==> src/rtl/mips_pkg.sv <==
// Shared definitions for the multiply/divide unit: op codes, FSM states, default width.
// Divide support is compiled in only when MULTDIV_DIV_EN is defined.
package mips_pkg;

    localparam int unsigned MD_WIDTH = 32;

    typedef enum logic [2:0] {
        OpMult  = 3'b000,
        OpMultu = 3'b001,
        OpDiv   = 3'b010,
        OpDivu  = 3'b011,
        OpMthi  = 3'b100,
        OpMtlo  = 3'b101,
        OpNop0  = 3'b110,
        OpNop1  = 3'b111
    } md_op_t;

    typedef enum logic [0:0] {
        StIdle = 1'b0,
        StCalc = 1'b1
    } md_state_t;

endpackage

==> src/rtl/md_iter_core.sv <==
// One shift-add (multiply) or restoring-subtract (divide) step per cycle on magnitudes.
// The divide step exists only when MULTDIV_DIV_EN is defined.
module md_iter_core
    import mips_pkg::*;
#(
    parameter int unsigned WIDTH = MD_WIDTH
) (
    input  logic             clk,
    input  logic             reset,
    input  logic             load,
    input  logic             step,
    input  logic             is_div,
    input  logic [WIDTH-1:0] a_mag,
    input  logic [WIDTH-1:0] b_mag,
    output logic [WIDTH-1:0] nxt_hi,
    output logic [WIDTH-1:0] nxt_lo
);

    // Multiply: {acc_hi, acc_lo} = partial product / multiplier. Divide: remainder / quotient.
    logic [WIDTH-1:0] acc_hi_q, acc_lo_q, opnd_q;
    logic [WIDTH:0]   sum;

`ifdef MULTDIV_DIV_EN
    logic [WIDTH:0] shifted, diff;
`else
    logic unused_is_div;
    assign unused_is_div = is_div;
`endif

    always_comb begin
        sum    = {1'b0, acc_hi_q} + (acc_lo_q[0] ? {1'b0, opnd_q} : '0);
        nxt_hi = sum[WIDTH:1];
        nxt_lo = {sum[0], acc_lo_q[WIDTH-1:1]};
`ifdef MULTDIV_DIV_EN
        shifted = {acc_hi_q, acc_lo_q[WIDTH-1]};
        diff    = shifted - {1'b0, opnd_q};
        if (is_div) begin
            // diff[WIDTH] is the borrow: set when the shifted remainder is below the divisor
            if (!diff[WIDTH]) begin
                nxt_hi = diff[WIDTH-1:0];
                nxt_lo = {acc_lo_q[WIDTH-2:0], 1'b1};
            end else begin
                nxt_hi = shifted[WIDTH-1:0];
                nxt_lo = {acc_lo_q[WIDTH-2:0], 1'b0};
            end
        end
`endif
    end

    always_ff @(posedge clk) begin
        if (reset) begin
            acc_hi_q <= '0;
            acc_lo_q <= '0;
            opnd_q   <= '0;
        end else if (load) begin
            acc_hi_q <= '0;
            acc_lo_q <= is_div ? a_mag : b_mag;
            opnd_q   <= is_div ? b_mag : a_mag;
        end else if (step) begin
            acc_hi_q <= nxt_hi;
            acc_lo_q <= nxt_lo;
        end
    end

endmodule

==> src/rtl/mult_div_unit.sv <==
// Iterative MULT/MULTU/DIV/DIVU unit owning HI/LO; FSM, counter and sign handling live here.
// DIV/DIVU are decoded only when MULTDIV_DIV_EN is defined, otherwise they act as NOPs.
module mult_div_unit
    import mips_pkg::*;
#(
    parameter int unsigned WIDTH = MD_WIDTH
) (
    input  logic             clk,
    input  logic             reset,
    input  logic             start,
    input  logic [2:0]       op,
    input  logic [WIDTH-1:0] a,
    input  logic [WIDTH-1:0] b,
    output logic             busy,
    output logic             done,
    output logic [WIDTH-1:0] hi,
    output logic [WIDTH-1:0] lo
);

`ifdef MULTDIV_DIV_EN
    localparam bit DivEn = 1'b1;
`else
    localparam bit DivEn = 1'b0;
`endif
    localparam int unsigned CntW = (WIDTH > 1) ? $clog2(WIDTH) : 1;
    localparam logic [CntW-1:0] LastCnt = CntW'(WIDTH - 1);

    md_state_t          state_q, state_d;
    md_op_t             op_e;
    logic [CntW-1:0]    cnt_q, cnt_d;
    logic [WIDTH-1:0]   hi_q, hi_d, lo_q, lo_d;
    logic               done_q, done_d;
    logic               res_neg_q, res_neg_d, rem_neg_q, rem_neg_d, is_div_q, is_div_d;
    logic               is_signed, a_neg, b_neg, load;
    logic [WIDTH-1:0]   a_mag, b_mag, core_hi, core_lo;
    logic [2*WIDTH-1:0] prod, prod_fix;

    md_iter_core #(
        .WIDTH (WIDTH)
    ) u_core (
        .clk    (clk),
        .reset  (reset),
        .load   (load),
        .step   (busy),
        .is_div (is_div_d),
        .a_mag  (a_mag),
        .b_mag  (b_mag),
        .nxt_hi (core_hi),
        .nxt_lo (core_lo)
    );

    always_comb begin
        op_e      = md_op_t'(op);
        is_signed = (op_e == OpMult) || (op_e == OpDiv);
        a_neg     = is_signed & a[WIDTH-1];
        b_neg     = is_signed & b[WIDTH-1];
        a_mag     = a_neg ? -a : a;
        b_mag     = b_neg ? -b : b;
        prod      = {core_hi, core_lo};
        prod_fix  = res_neg_q ? -prod : prod;
    end

    always_comb begin
        state_d   = state_q;
        cnt_d     = cnt_q;
        hi_d      = hi_q;
        lo_d      = lo_q;
        done_d    = 1'b0;
        res_neg_d = res_neg_q;
        rem_neg_d = rem_neg_q;
        is_div_d  = is_div_q;
        load      = 1'b0;
        unique case (state_q)
            StIdle: begin
                if (start) begin
                    case (op_e)
                        OpMult, OpMultu: begin
                            load      = 1'b1;
                            is_div_d  = 1'b0;
                            res_neg_d = a_neg ^ b_neg;
                            cnt_d     = '0;
                            state_d   = StCalc;
                        end
                        OpDiv, OpDivu: begin
                            if (DivEn) begin
                                if (b == '0) begin
                                    hi_d   = a;
                                    lo_d   = '1;
                                    done_d = 1'b1;
                                end else begin
                                    load      = 1'b1;
                                    is_div_d  = 1'b1;
                                    res_neg_d = a_neg ^ b_neg;
                                    rem_neg_d = a_neg;
                                    cnt_d     = '0;
                                    state_d   = StCalc;
                                end
                            end
                        end
                        OpMthi: begin
                            hi_d   = a;
                            done_d = 1'b1;
                        end
                        OpMtlo: begin
                            lo_d   = a;
                            done_d = 1'b1;
                        end
                        default: ;
                    endcase
                end
            end
            StCalc: begin
                cnt_d = cnt_q + 1'b1;
                // Last step result is taken straight from the core and sign-corrected here
                if (cnt_q == LastCnt) begin
                    cnt_d   = '0;
                    state_d = StIdle;
                    done_d  = 1'b1;
                    if (is_div_q) begin
                        lo_d = res_neg_q ? -core_lo : core_lo;
                        hi_d = rem_neg_q ? -core_hi : core_hi;
                    end else begin
                        {hi_d, lo_d} = prod_fix;
                    end
                end
            end
            default: ;
        endcase
    end

    always_ff @(posedge clk) begin
        if (reset) begin
            state_q   <= StIdle;
            cnt_q     <= '0;
            hi_q      <= '0;
            lo_q      <= '0;
            done_q    <= 1'b0;
            res_neg_q <= 1'b0;
            rem_neg_q <= 1'b0;
            is_div_q  <= 1'b0;
        end else begin
            state_q   <= state_d;
            cnt_q     <= cnt_d;
            hi_q      <= hi_d;
            lo_q      <= lo_d;
            done_q    <= done_d;
            res_neg_q <= res_neg_d;
            rem_neg_q <= rem_neg_d;
            is_div_q  <= is_div_d;
        end
    end

    assign busy = (state_q == StCalc);
    assign done = done_q;
    assign hi   = hi_q;
    assign lo   = lo_q;

endmodule

==> config.mk <==
export PLATFORM = asap7
export DESIGN_NAME = mult_div_unit
export DESIGN_NICKNAME = d
export VERILOG_FILES = /design/src/rtl/mips_pkg.sv /design/src/rtl/md_iter_core.sv /design/src/rtl/mult_div_unit.sv
export SDC_FILE = /design/constraint.sdc
export NUM_CORES = 1
export LEC_CHECK = 0
export ABC_AREA = 1
export BUFFER_PORTS_ARGS = -buffer_cell BUFx2_ASAP7_75t_R
export CORE_ASPECT_RATIO = 0.5
export CORE_MARGIN = 0.75
export CORE_UTILIZATION = 46
export CORNER = BC
export DETAILED_ROUTE_END_ITERATION = 8
export GPL_TIMING_DRIVEN = 1
export HOLD_SLACK_MARGIN = 2.0
export PLACE_DENSITY_LB_ADDON = 0.2
export SETUP_SLACK_MARGIN = 5.0
export SLEW_MARGIN = 30
export SYNTH_ARGS = -nofsm -noshare
export SYNTH_HDL_FRONTEND = slang
export SYNTH_HIERARCHICAL = 1
export SYNTH_MINIMUM_KEEP_SIZE = 0
export SYNTH_SLANG_ARGS = --single-unit
==> constraint.sdc <==
# times in ps, capacitances in fF
create_clock -name clk -period 400 [get_ports clk]
set_clock_uncertainty 5 [all_clocks]
set_input_delay 20 -clock clk [delete_from_list [all_inputs] [get_ports clk]]
set_output_delay 20 -clock clk [all_outputs]
set_load 2 [all_outputs]
# Word-level counts from Yosys, hierarchy flattened
# Index checks and enable logic that the tools add are counted.
[word_totals]
regBits = 169
inputBits = 70
output_inout_bits = 66
elab_cells = 75
[classes]
n_addsub = 6
n_eq_ne = 10
muxes = 35
n_bitwise = 4
reduce_logical = 10
[ops]
columns = ["operator", "count"]
rows = [
  ["32-bit 2-to-1 mux", 16],
  ["32-bit case mux with 2 select lines", 2],
  ["32-bit negation", 3],
  ["64-bit 2-to-1 mux", 1],
  ["64-bit negation", 1],
  ["32-bit by 33-bit adder with 33-bit output", 1],
  ["5-bit 2-to-1 mux", 3],
  ["1-bit 2-to-1 mux", 10],
  ["5-bit case mux with 2 select lines", 1],
  ["3-bit AND reduction", 3],
  ["2-bit by 1-bit != test with 1-bit output (second input constant)", 4],
  ["3-bit == test (second input constant)", 2],
  ["2-bit OR reduction", 3],
  ["5-bit by 1-bit adder with 5-bit output (second input constant)", 1],
  ["5-bit == test (second input constant)", 1],
  ["1-bit case mux with 2 select lines", 2],
  ["3-bit by 1-bit == test with 1-bit output (second input constant)", 1],
  ["3-bit by 2-bit == test with 1-bit output (second input constant)", 1],
  ["3-bit zero test", 1],
  ["1-bit AND", 2],
  ["2-bit != test (second input constant)", 1],
  ["2-bit AND reduction", 1],
  ["2-bit nonzero test", 1],
  ["1-bit logical OR", 1],
  ["2 further kinds", 2],
]

# Depth between registers and ports, before layout
# Gate-level depths: netlist of run 1.
[logic_depth]
depth_word = 7
ltp_mapped = 24
mapped_depth_nobuf = 22

# Hierarchy
# Netlist of run 1, hierarchy kept.
[modules_own_cells]
columns = ["module", "n_inst", "cells_each", "area_each_um2", "seq_area_each_um2"]
rows = [
  ["md_iter_core", 1, 1183, 129.456, 27.994],
  ["mult_div_unit", 1, 1210, 127.750, 21.287],
]

# Least setup slack after synthesis of run 1
# No wires, ideal clock.
[synth_timing]
path_type = "reg-to-reg"
startpoint = "reg u_core.acc_lo_q[0]"
endpoint = "reg hi_q[31], in the netlist hi[31]"
t_arrival_ps = 400.9
t_required_ps = 379.6
slack_ps = -21.2
stages_incl_launch_ff = 23
path_buffers = 2
synth_period_minus_slack_ps = 421.2
cell_sequence = "DFFHQNx1 BUFx12f BUFx6f NOR2x1 NAND2x1 FAx1 NAND3x1 OAI21x1 NAND2x1 NAND2x1 AO21x1 XOR2x2 INVx1 NOR2x1 NAND2x1 NOR2x1 NAND3x1 NOR2x1 AOI21x1 INVx1 NAND2x1 NAND2x1 AOI21x1"
[synth_via]
elab_chain_len = 7
[synth_lines]
columns = ["item", "line_no", "rtl"]
rows = [
  ["from (decl)", "md_iter_core.sv:20", "logic [WIDTH-1:0] acc_hi_q, acc_lo_q, opnd_q;"],
  ["from (signal assigned)", "md_iter_core.sv:57", "acc_lo_q <= is_div ? a_mag : b_mag;"],
  ["from (signal assigned)", "md_iter_core.sv:61", "acc_lo_q <= nxt_lo;"],
  ["32-bit 2-to-1 mux", "md_iter_core.sv:31", "sum = {1'b0, acc_hi_q} + (acc_lo_q[0] ? {1'b0, opnd_q} : '0);"],
  ["32-bit by 33-bit adder with 33-bit output", "md_iter_core.sv:31", ""],
  ["via core_hi[15]", "mult_div_unit.sv:35", "logic [WIDTH-1:0] a_mag, b_mag, core_hi, core_lo;"],
  ["64-bit negation", "mult_div_unit.sv:60", "prod_fix = res_neg_q ? -prod : prod;"],
  ["64-bit 2-to-1 mux", "mult_div_unit.sv:60", ""],
  ["32-bit 2-to-1 mux", "mult_div_unit.sv:119", "if (is_div_q) begin"],
  ["32-bit 2-to-1 mux", "mult_div_unit.sv:115", "if (cnt_q == LastCnt) begin"],
  ["32-bit case mux with 2 select lines", "mult_div_unit.sv:73", "unique case (state_q)"],
  ["to (signal assigned)", "mult_div_unit.sv:144", "hi_q <= hi_d;"],
  ["to (decl)", "mult_div_unit.sv:31", "logic [WIDTH-1:0] hi_q, hi_d, lo_q, lo_d;"],
]
# The timed path passes the listed nets, and every way through them passes these cells. The select of a mux whose other input is x is not followed.
# A chain may end at the register's enable or synchronous reset.

# Final worst setup path of run 1
[layout_timing]
startpoint = "reg u_core.acc_lo_q[0]"
endpoint = "reg hi_q[28], in the netlist hi[28]"
# Same word-level chain as after synthesis.

==> results of run 1 <==
## repair_timing
item,4_1_cts,5_1_grt
gates cloned,2,0
pin swaps,34,78
resized for setup,37,46
endpoints found under the hold margin,72,1
setup endpoints to repair,8,25
hold buffers,75,1
setup buffers,17,25
## cells in the mapped netlist, types with 31 or more instances
cell      number  area, um2
AO32x1        34      3.966
AO21x1       161      14.08
OAI21x1      121      14.11
AOI21x1      231      26.94
NAND3x1       31      4.972
DFFHQNx1     169      49.28
NAND2x1      224      19.60
AND2x2        52      4.549
NOR2x1       291      25.46
XOR2x2       132      21.17
BUFx2        106      7.727
OA21x2       220      22.45
INVx1        397      17.36
OR2x2         63      5.511
## flip-flops by register name, indices dropped and copies added (netlist names)
signal,cells
done,1
lo,32
hi,32
res_neg_q,1
u_core/acc_hi_q,32
u_core/acc_lo_q,32
cnt_q,5
busy,1
is_div_q,1
u_core/opnd_q,32
## critical path, cell delays in order, from the launching register on
cell      delay (ps)
DFFHQNx2          54
BUFx6f            21
NOR2x2            11
NAND2x2           12
FAx1              21
NAND3x1           32
OAI21x1           17
NAND2x1           20
NAND2x1           15
AO21x1            21
XOR2x2            24
INVx3             10
NOR2x2            12
NAND2x1           12
NOR2x1            12
NAND2x1           17
NOR2x1            14
AND2x2            17
OAI21x1            9
NAND2x1           14
AOI21x1           11
## power groups by stage
stage	sequential, uW	clock (uW)	combinational, uW
finish	711	806	832
CTS	712	807	796
global route	712	829	859
detailed placement	730	0	760
floorplan	724	0	647
global placement	730	0	758
## path summary, 6_finish.rpt
check | startpoint | endpoint | cells after the start
worst max-delay path | u_core/acc_lo_q[0] | hi[28] | 20
worst min-delay path | b[25] | u_core/opnd_q[25] | 4
worst max register to register | u_core/acc_lo_q[0] | hi[28] | 20
worst min register to register | lo[0] | lo[0] | 1
## per-layer routing
layer | vias up | global-route usage, %
M2 | 11753 | 33.32
M4 | 171 | 4.578
M6 | 0 | 0
M5 | 2 | 1.598
M1 | 8063 | -
M7 | - | 0
M3 | 1254 | 26.62
## cell type report
class	instances	area [um2]	area share, %
sequential	169	49.30	16.97
clock buffer	21	6.211	2.138
tap	153	4.461	1.535
clock inverter	10	2.187	0.7527
multi-input combinational	1687	183.1	63.02
timing repair buffer	330	26.75	9.208
inverter	410	18.53	6.378
## metrics by stage
step | setup TNS, ps | setup slack (ps) | area (um2) | std cells | utilization [%]
after CTS | 0 | 3.095 | 285.8 | 2753 | 51.91
after floorplan | 0 | 5.174 | 257.6 | 2393 | -
after detailed placement | -23.15 | -8.645 | 268.7 | 2628 | 48.81
after global placement | -36.79 | -10.39 | 268.7 | 2628 | 48.81
after global routing | -113.4 | -13.23 | 290.6 | 2780 | 52.78
final | 0 | 0.8791 | 290.6 | 2780 | 52.78
## logic make-up after synthesis
family	synth area share, %
and+or+nand+nor	28.78
DFF	19.16
buffers and inverters	10.96
AOI/OAI and AO/OA	32.29
xor gates and xnor gates	8.730
adders and majority gates	0.07936
==> flow_summary_export.csv, run 1 <==
group,metric,value,unit
timing,rsz0062_at_grt,"true",
timing,finalHoldViolations,0,
timing,min_period,399.1,ps
final_layout,drive_gt1_share,36.96,%
timing,fmax,2506,MHz
routing,first_pass_iters,4,
cts,htree_levels,4,
power,internal_power,1493,uW
grt,grt_max_degree,94,
synthesis,syn_nets,2464,
routing,dr.max_layer_used,"M6",
critical_path,endpoint_kind,"register",
power,power_leakage,0.2034,uW
synthesis,syn_area,257.2,um2
cts,clockBufferDepth,2,
power,p_sw,856.5,uW
routing,wire_per_inst,2.630,um
synthesis,synth_warnings,33,
timing,slew_headroom,45.43,%
final_layout,diodes,0,
critical_path,worst_ep_arrival_time,446,ps
power,cellPowerDensity,8087,nW/um2
power,switching_share,36.45,%
timing,fin_crit_sh,99.78,%
run_status,status,"finished, final reports clean",
critical_path,worst_setup_path_start_kind,"register",
routing,m2_length,2917,um
cts,cts_buffers,17,
grt,first_global_vias,18515,
grt,grt_pass1_wl,10560,um
synthesis,ys.flop_type,"DFFHQNx1",
critical_path,crit_fanout,5,
final_layout,synthToLayoutAreaGrowth,12.97,%
floorplanning,core-area,550.5,um2
synthesis,synthCells,2393,
power,p_clk_share,34.3,%
critical_path,required,447,ps
timing,hold_slack,5.966,ps
synthesis,ys_async_sr_fraction,0,%
floorplanning,io_pins,136,
power,power,2350,uW
power,p_comb_share,35.4,%
final_layout,nets,2686,
floorplanning,dieArea,636.6,um2
routing,drtAntennaViolNets,0,
placed_design,gp_congestion,0.6231,
grt,grt-ovfl-total,0,
synthesis,ys_types,39,
synthesis,syn_avg_cell_area,0.1075,um2
final_layout,final_cell_mix,"378 x INVx1, 253 x NOR2x1, 231 x AOI21x1",
critical_path,critPathKind,"register to register",
routing,dr_total_vias,21243,
cts,insertion_delay,66,ps
routing,via_per_inst,7.641,
synthesis,yosysSeqAreaShare,19.16,%
routing,dr_wl_m4,890,um
timing,tightest_slew,174.6,ps
routing,drtIter0Drc,407,
timing,setup_violations,0,
cts,clkTransAtPathRegs,17,ps
synthesis,synth-seq-cells,169,
power,peakVddDrop,4.171,mV
placed_design,io_buffers,135,
min_path,worstHoldPathType,"primary input to register",
routing,wirelength,7311,um
flow_run,cap_violations,0,
final_layout,nFillCells,3072,
floorplanning,die_h,18.22,um
cts,cts_tree,"done",
timing,finalMaxSlewViolations,0,
cts,root_buffer,"BUFx8",
routing,drc,0,
floorplanning,initial_core_util,46.72,%
cts,clkSinkCount,169,
critical_path,rrSetupSlack,0.9,ps
routing,dr_wl_m3,3387,um
floorplanning,die_w,34.94,um
placed_design,place_hpwl,5781,um
grt,grt_usage,13.63,%
floorplanning,row_count,61,
power,p_seq_share,30.3,%
final_layout,final_common_cell,"INVx1",
(Power assumes the default switching activity.)
==> run 2, diff against run 1 <==
Settings changed: ABC_AREA 1 to not set.
==> flow_summary_export.csv, run 2 <==
group,metric,value,unit
routing,wire_per_inst,2.823,um
grt,grt_pass1_wl,10370,um
cts,clkSinkCount,169,
synthesis,ys.flop_type,"DFFHQNx1",
cts,cts_buffers,17,
floorplanning,row_count,60,
final_layout,nets,2436,
floorplanning,io_pins,136,
critical_path,critPathKind,"register to register",
synthesis,synthCells,2080,
placed_design,pre_cts_ws,-26.50,ps
critical_path,required,443,ps
floorplanning,die_h,17.76,um
critical_path,endpoint_kind,"register",
synthesis,synth_warnings,33,
timing,finalMaxSlewViolations,0,
timing,setup_violations,15,
critical_path,worst_ep_arrival_time,472,ps
routing,drtIter0Drc,506,
cts,root_buffer,"BUFx8",
floorplanning,initial_core_util,46.19,%
floorplanning,core-area,526.6,um2
timing,rsz0062_at_grt,"true",
floorplanning,die_w,34.02,um
min_path,hold_depth,5,
synthesis,yosysMostFrequentCell,"INVx1",
timing,finalHoldViolations,0,
cts,clkTransAtPathRegs,15,ps
synthesis,yosysSeqAreaShare,20.26,%
synthesis,syn_nets,2151,
timing,setup_slack,-28.77,ps
final_layout,final_common_cell,"BUFx3",
placed_design,gp_congestion,0.6214,
grt,grt-ovfl-total,0,
timing,finalSetupTns,-253.1,ps
final_layout,final_cell_mix,"250 x BUFx3, 228 x INVx1, 193 x BUFx2",
critical_path,crit_fanout,5,
flow_run,cap_violations,0,
synthesis,synthTopCellsByArea,"DFFHQNx1 20%, OA21x2 7.2%, XNOR2x2 6.7%",
timing,tightest_slew,201.6,ps
run_status,status,"complete, but fails checks",
run_status,violations,"negative setup slack",
placed_design,dpl_cell_area,265.8,um2
grt,first_global_vias,17926,
routing,wirelength,7139,um
placed_design,place_hpwl,5566,um
timing,fin_crit_sh,107.2,%
floorplanning,dieArea,604.2,um2
cts,cts_tree,"done",
synthesis,synth.top_cell.area_share,20.26,%
synthesis,syn_area,243.3,um2
synthesis,yosys.area.top_type,"DFFHQNx1",
synthesis,synthXorXnorAreaFrac,12.49,%
timing,min_period,428.8,ps
routing,first_pass_iters,4,
synthesis,synth-seq-cells,169,
placed_design,io_buffers,135,
synthesis,synth_fa_ha_area_share,1.109,%
cts,clockBufferDepth,2,
synthesis,synth-compound-area-share,31.58,%
synthesis,synthTopCellsByCount,"229 x INVx1, 184 x BUFx2, 171 x OA21x2",
final_layout,drive_gt1_share,48.70,%
final_layout,diodes,0,
synthesis,synthSimpleGateAreaFrac,24.18,%
synthesis,ys_async_sr_fraction,0,%
routing,drc,0,
min_path,worstHoldPathType,"primary input to register",
synthesis,syn_avg_cell_area,0.1169,um2
power,cellPowerDensity,7618,nW/um2
routing,via_per_inst,8.262,
grt,grt_max_degree,69,
cts,insertion_delay,66,ps
timing,slew_headroom,37.01,%
critical_path,worst_setup_path_start_kind,"register",
synthesis,ys_types,47,
final_layout,synthToLayoutAreaGrowth,15.27,%
synthesis,synth_comb_area_leader,"compound AO/OA/AOI/OAI gates",
power,power_leakage,0.2145,uW
timing,fmax,2332,MHz
critical_path,reg2reg_depth,15,
cts,htree_levels,4,
final_layout,final_cell_area,280.4,um2
grt,grt_usage,13.82,%
timing,hold_slack,2.220,ps
routing,dr_total_vias,20895,
power,peakVddDrop,4.725,mV
routing,drtAntennaViolNets,0,
## run 2: layout make-up
cell class | count | area, um2
Tap cell | 151 | 4.403
Fill cell | 2862 | 246.2
Sequential cell | 169 | 49.30
Multi-Input combinational cell | 1484 | 169.2
Inverter | 230 | 10.10
Clock buffer | 18 | 5.540
Clock inverter | 14 | 2.974
Timing Repair Buffer | 463 | 38.88
## run 2: final timing paths
check | from | end | slack, ps
setup / recovery | u_core/acc_lo_q[0] | hi[21] | -29
hold / removal | a[25] | hi[25] | 2
setup reg to reg | u_core/acc_lo_q[0] | hi[21] | -29
hold reg to reg | u_core/acc_lo_q[28] | u_core/acc_lo_q[27] | 26
## run 2: worst max-delay path: stages, from the launching register on
cell and delay, ps:
DFFHQNx2 49, OR3x1 28, FAx1 29, OA21x2 24, AO32x1 22, OAI22x1 18
AO21x2 25, AO21x2 23, NAND2x2 13, XNOR2x2 29, OR5x1 31, OR2x2 21
OR4x1 29, OR4x1 27, OA211x2 27, AOI211x1 10
## run 2: metal layers
metal | wire, um | track usage, %
M2 | 2834 | 34.27
M3 | 3394 | 27.40
M4 | 790 | 3.632
M5 | 120 | 1.813
M6 | 0 | 0
M7 | 0 | 0.01857
## run 2: stage by stage
stage	power, uW	utilization (%)	cells
3_3_place_gp	1307	50.40	2420
3_5_place_dp	1308	50.47	2422
5_1_grt	2179	53.24	2529
6_report	2136	53.24	2529
4_1_cts	2120	53.06	2521
2_1_floorplan	1197	-	2080
## run 2: report_power, final
part	internal, uW	switching (uW)	total, uW
registers	679	32.1	711
logic	299	311	610
clock network	440	374	815
## run 2: what timing repair did
| item | CTS | global route |
|---|---|---|
| pin swaps | 26 | 27 |
| endpoints found under the setup margin | 17 | 24 |
| gates cloned | 0 | 1 |
| gates resized for setup | 5 | 7 |
| setup buffers | 10 | 8 |
| endpoints found under the hold margin | 55 | 0 |
| hold buffers | 58 | 0 |
## run 2: logic make-up after synthesis
group                    count (synthesis)
AND/OR/NAND/NOR                        638
AO/OA/AOI/OAI                          636
buffers and inverters                  428
XOR/XNOR                               189
flip-flops                             169
adder cells (fa/ha/maj)                 20
==> run 3, diff against run 2 <==
Settings changed: CELL_PAD_IN_SITES_DETAIL_PLACEMENT set to 0, CELL_PAD_IN_SITES_GLOBAL_PLACEMENT set to 1, CORE_UTILIZATION 46 to 44.
==> flow_summary_export.csv, run 3 (synthesis gave the netlist of run 2 again) <==
group,metric,value,unit
critical_path,crit_start,"u_core/acc_lo_q[0]",
critical_path,worst_path_max_delay_cell,"DFFHQNx2",
cts,htree_levels,4,
floorplanning,row_count,61,
floorplanning,core-area,547.0,um2
cts,cts_buffers,17,
power,p_sw,715.3,uW
floorplanning,io_pins,136,
final_layout,layout.cells.non_filler,2516,
cts,clkTransAtPathRegs,15,ps
critical_path,r2r-start,"u_core/acc_lo_q[0]",
power,internal_power,1463,uW
critical_path,r2r_end,"hi[30]",
critical_path,crit_fanout,5,
run_status,status,"complete, but fails checks",
cts,clockBufferDepth,2,
routing,m2_length,3045,um
routing,drtAntennaViolNets,0,
timing,rsz0062_at_grt,"true",
routing,dr_wl_m4,768,um
floorplanning,die_w,34.75,um
critical_path,rrSetupSlack,-35,ps
placed_design,io_buffers,135,
routing,dr_total_vias,20927,
min_path,worstHoldPathType,"primary input to register",
min_path,hp-start,"a[31]",
timing,fin_crit_sh,108.7,%
floorplanning,initial_core_util,44.47,%
routing,dr_wl_m3,3389,um
grt,grt-ovfl-total,0,
power,peakVddDrop,3.569,mV
power,power,2179,uW
critical_path,reg2reg_depth,15,
routing,first_pass_iters,4,
timing,slew_headroom,31.17,%
timing,fmax,2299,MHz
cts,clkSinkCount,169,
placed_design,placed_cells,2417,
timing,setup_slack,-34.94,ps
final_layout,final_cell_area,280.7,um2
power,p_comb_share,27.7,%
final_layout,drive_gt1_share,48.33,%
power,p_seq_share,32.7,%
power,p_clk_share,39.6,%
critical_path,worst_setup_path_start_kind,"register",
critical_path,max_stage_delay,48,ps
grt,first_global_vias,17861,
timing,finalMaxSlewViolations,0,
final_layout,final_cell_mix,"232 x BUFx3, 228 x INVx1, 193 x BUFx2",
final_layout,multiInputGateArea,169.0,um2
timing,finalSetupTns,-374.0,ps
critical_path,crit_chain,"OR3x1 > FAx1 > OA21x2 > AO32x1 > OAI22x1 > AO21x2 > AO21x2 > AO21x1 > OA211x2 > OR5x1 > OR4x1 > OR3x1 > OA21x2 > XOR2x2 > OA211x2",
routing,wire_per_inst,2.923,um
final_layout,final-seq-area,49.30,um2
floorplanning,dieArea,629.9,um2
final_layout,nFillCells,3026,
grt,grt_max_degree,96,
critical_path,required,446,ps
placed_design,place_hpwl,5725,um
routing,wirelength,7355,um
final_layout,final_common_cell,"BUFx3",
run_status,violations,"negative setup slack",
routing,drc,0,
timing,setup_violations,18,
timing,tightest_slew,220.3,ps
critical_path,endpoint_kind,"register",
grt,grt_usage,13.85,%
final_layout,nets,2421,
timing,min_period,434.9,ps
final_layout,synthToLayoutAreaGrowth,15.40,%
final_layout,diodes,0,
critical_path,worst_ep_arrival_time,481,ps
critical_path,critPathKind,"register to register",
grt,grt_pass1_wl,10610,um
flow_run,cap_violations,0,
critical_path,critPathCapture,"hi[30]",
timing,hold_slack,3.560,ps
routing,drtIter0Drc,572,
power,power_leakage,0.2146,uW
cts,cts_tree,"done",
cts,insertion_delay,64,ps
power,switching_share,32.83,%
placed_design,gp_congestion,0.6175,
routing,via_per_inst,8.318,
power,cellPowerDensity,7762,nW/um2
timing,finalHoldViolations,0,
cts,root_buffer,"BUFx8",
placed_design,dpl_cell_area,265.6,um2
floorplanning,die_h,18.13,um
-- run 3: cell types whose count changed in the layout (fill, tap and decap cells not counted), moves of 3 or more --
cell / change
BUFx3: -18
BUFx6f: +3
CKINVDCx8: +3
INVx8: -4
-- run 3: critical path, delay by kind of cell, from the launching register on --
| family | cells | cell delay, ps |
|---|---|---|
| AO/OA/AOI/OAI | 9 | 193 |
| XOR/XNOR | 1 | 23 |
| adder cells (fa/ha/maj) | 1 | 32 |
| flip-flops | 1 | 48 |
| AND/OR/NAND/NOR | 4 | 119 |
-- run 3: per-layer routing --
layer	vias up	global-route usage [%]
M1	7791	-
M2	11575	34.78
M3	1368	27.08
M4	191	3.611
M5	2	1.824
M6	0	0
M7	-	0
-- run 3: power groups by stage --
stage	combinational [uW]	clock [uW]	sequential (uW)
after detailed placement	579	0	732
final	604	863	712
after global routing	625	886	713
after floorplan	479	0	718
after global placement	579	0	732
after CTS	597	865	713
-- run 3: worst min-delay path by stage --
| stage | to | slack (ps) | cells past startpoint |
|---|---|---|---|
| 6_report | lo[31] | 4 | 3 |
| 2_1_floorplan | hi[15] | 29 | 2 |
| 3_3_place_gp | u_core/acc_lo_q[8] | 34 | 1 |
| 3_5_place_dp | u_core/acc_lo_q[10] | 34 | 1 |
| 4_1_cts | lo[13] | 2 | 5 |
| 5_1_grt | u_core/opnd_q[5] | 4 | 5 |
-- run 3: metrics by stage --
step | setup WS (ps) | util, %
after CTS | -31.30 | 51.22
after global routing | -42.89 | 51.32
after floorplan | -105.7 | -
after detailed placement | -37.64 | 48.55
final | -34.94 | 51.32
after global placement | -34.60 | 48.52
-- run 3: area by class of cell --
cell class | instances | area share, %
Clock buffer | 19 | 2.202
Clock inverter | 13 | 1.262
Inverter | 230 | 3.599
Multi-Input combinational cell | 1483 | 60.20
Sequential cell | 169 | 17.56
Tap cell | 153 | 1.589
Timing Repair Buffer | 449 | 13.59
-- run 3: repair_timing --
action                                  CTS  global route
endpoints found under the setup margin   19            24
setup buffers                             7             6
hold buffers                             58             0
resized for setup                         4             5
pin swaps                                11            18
hold endpoints to repair                 53             0
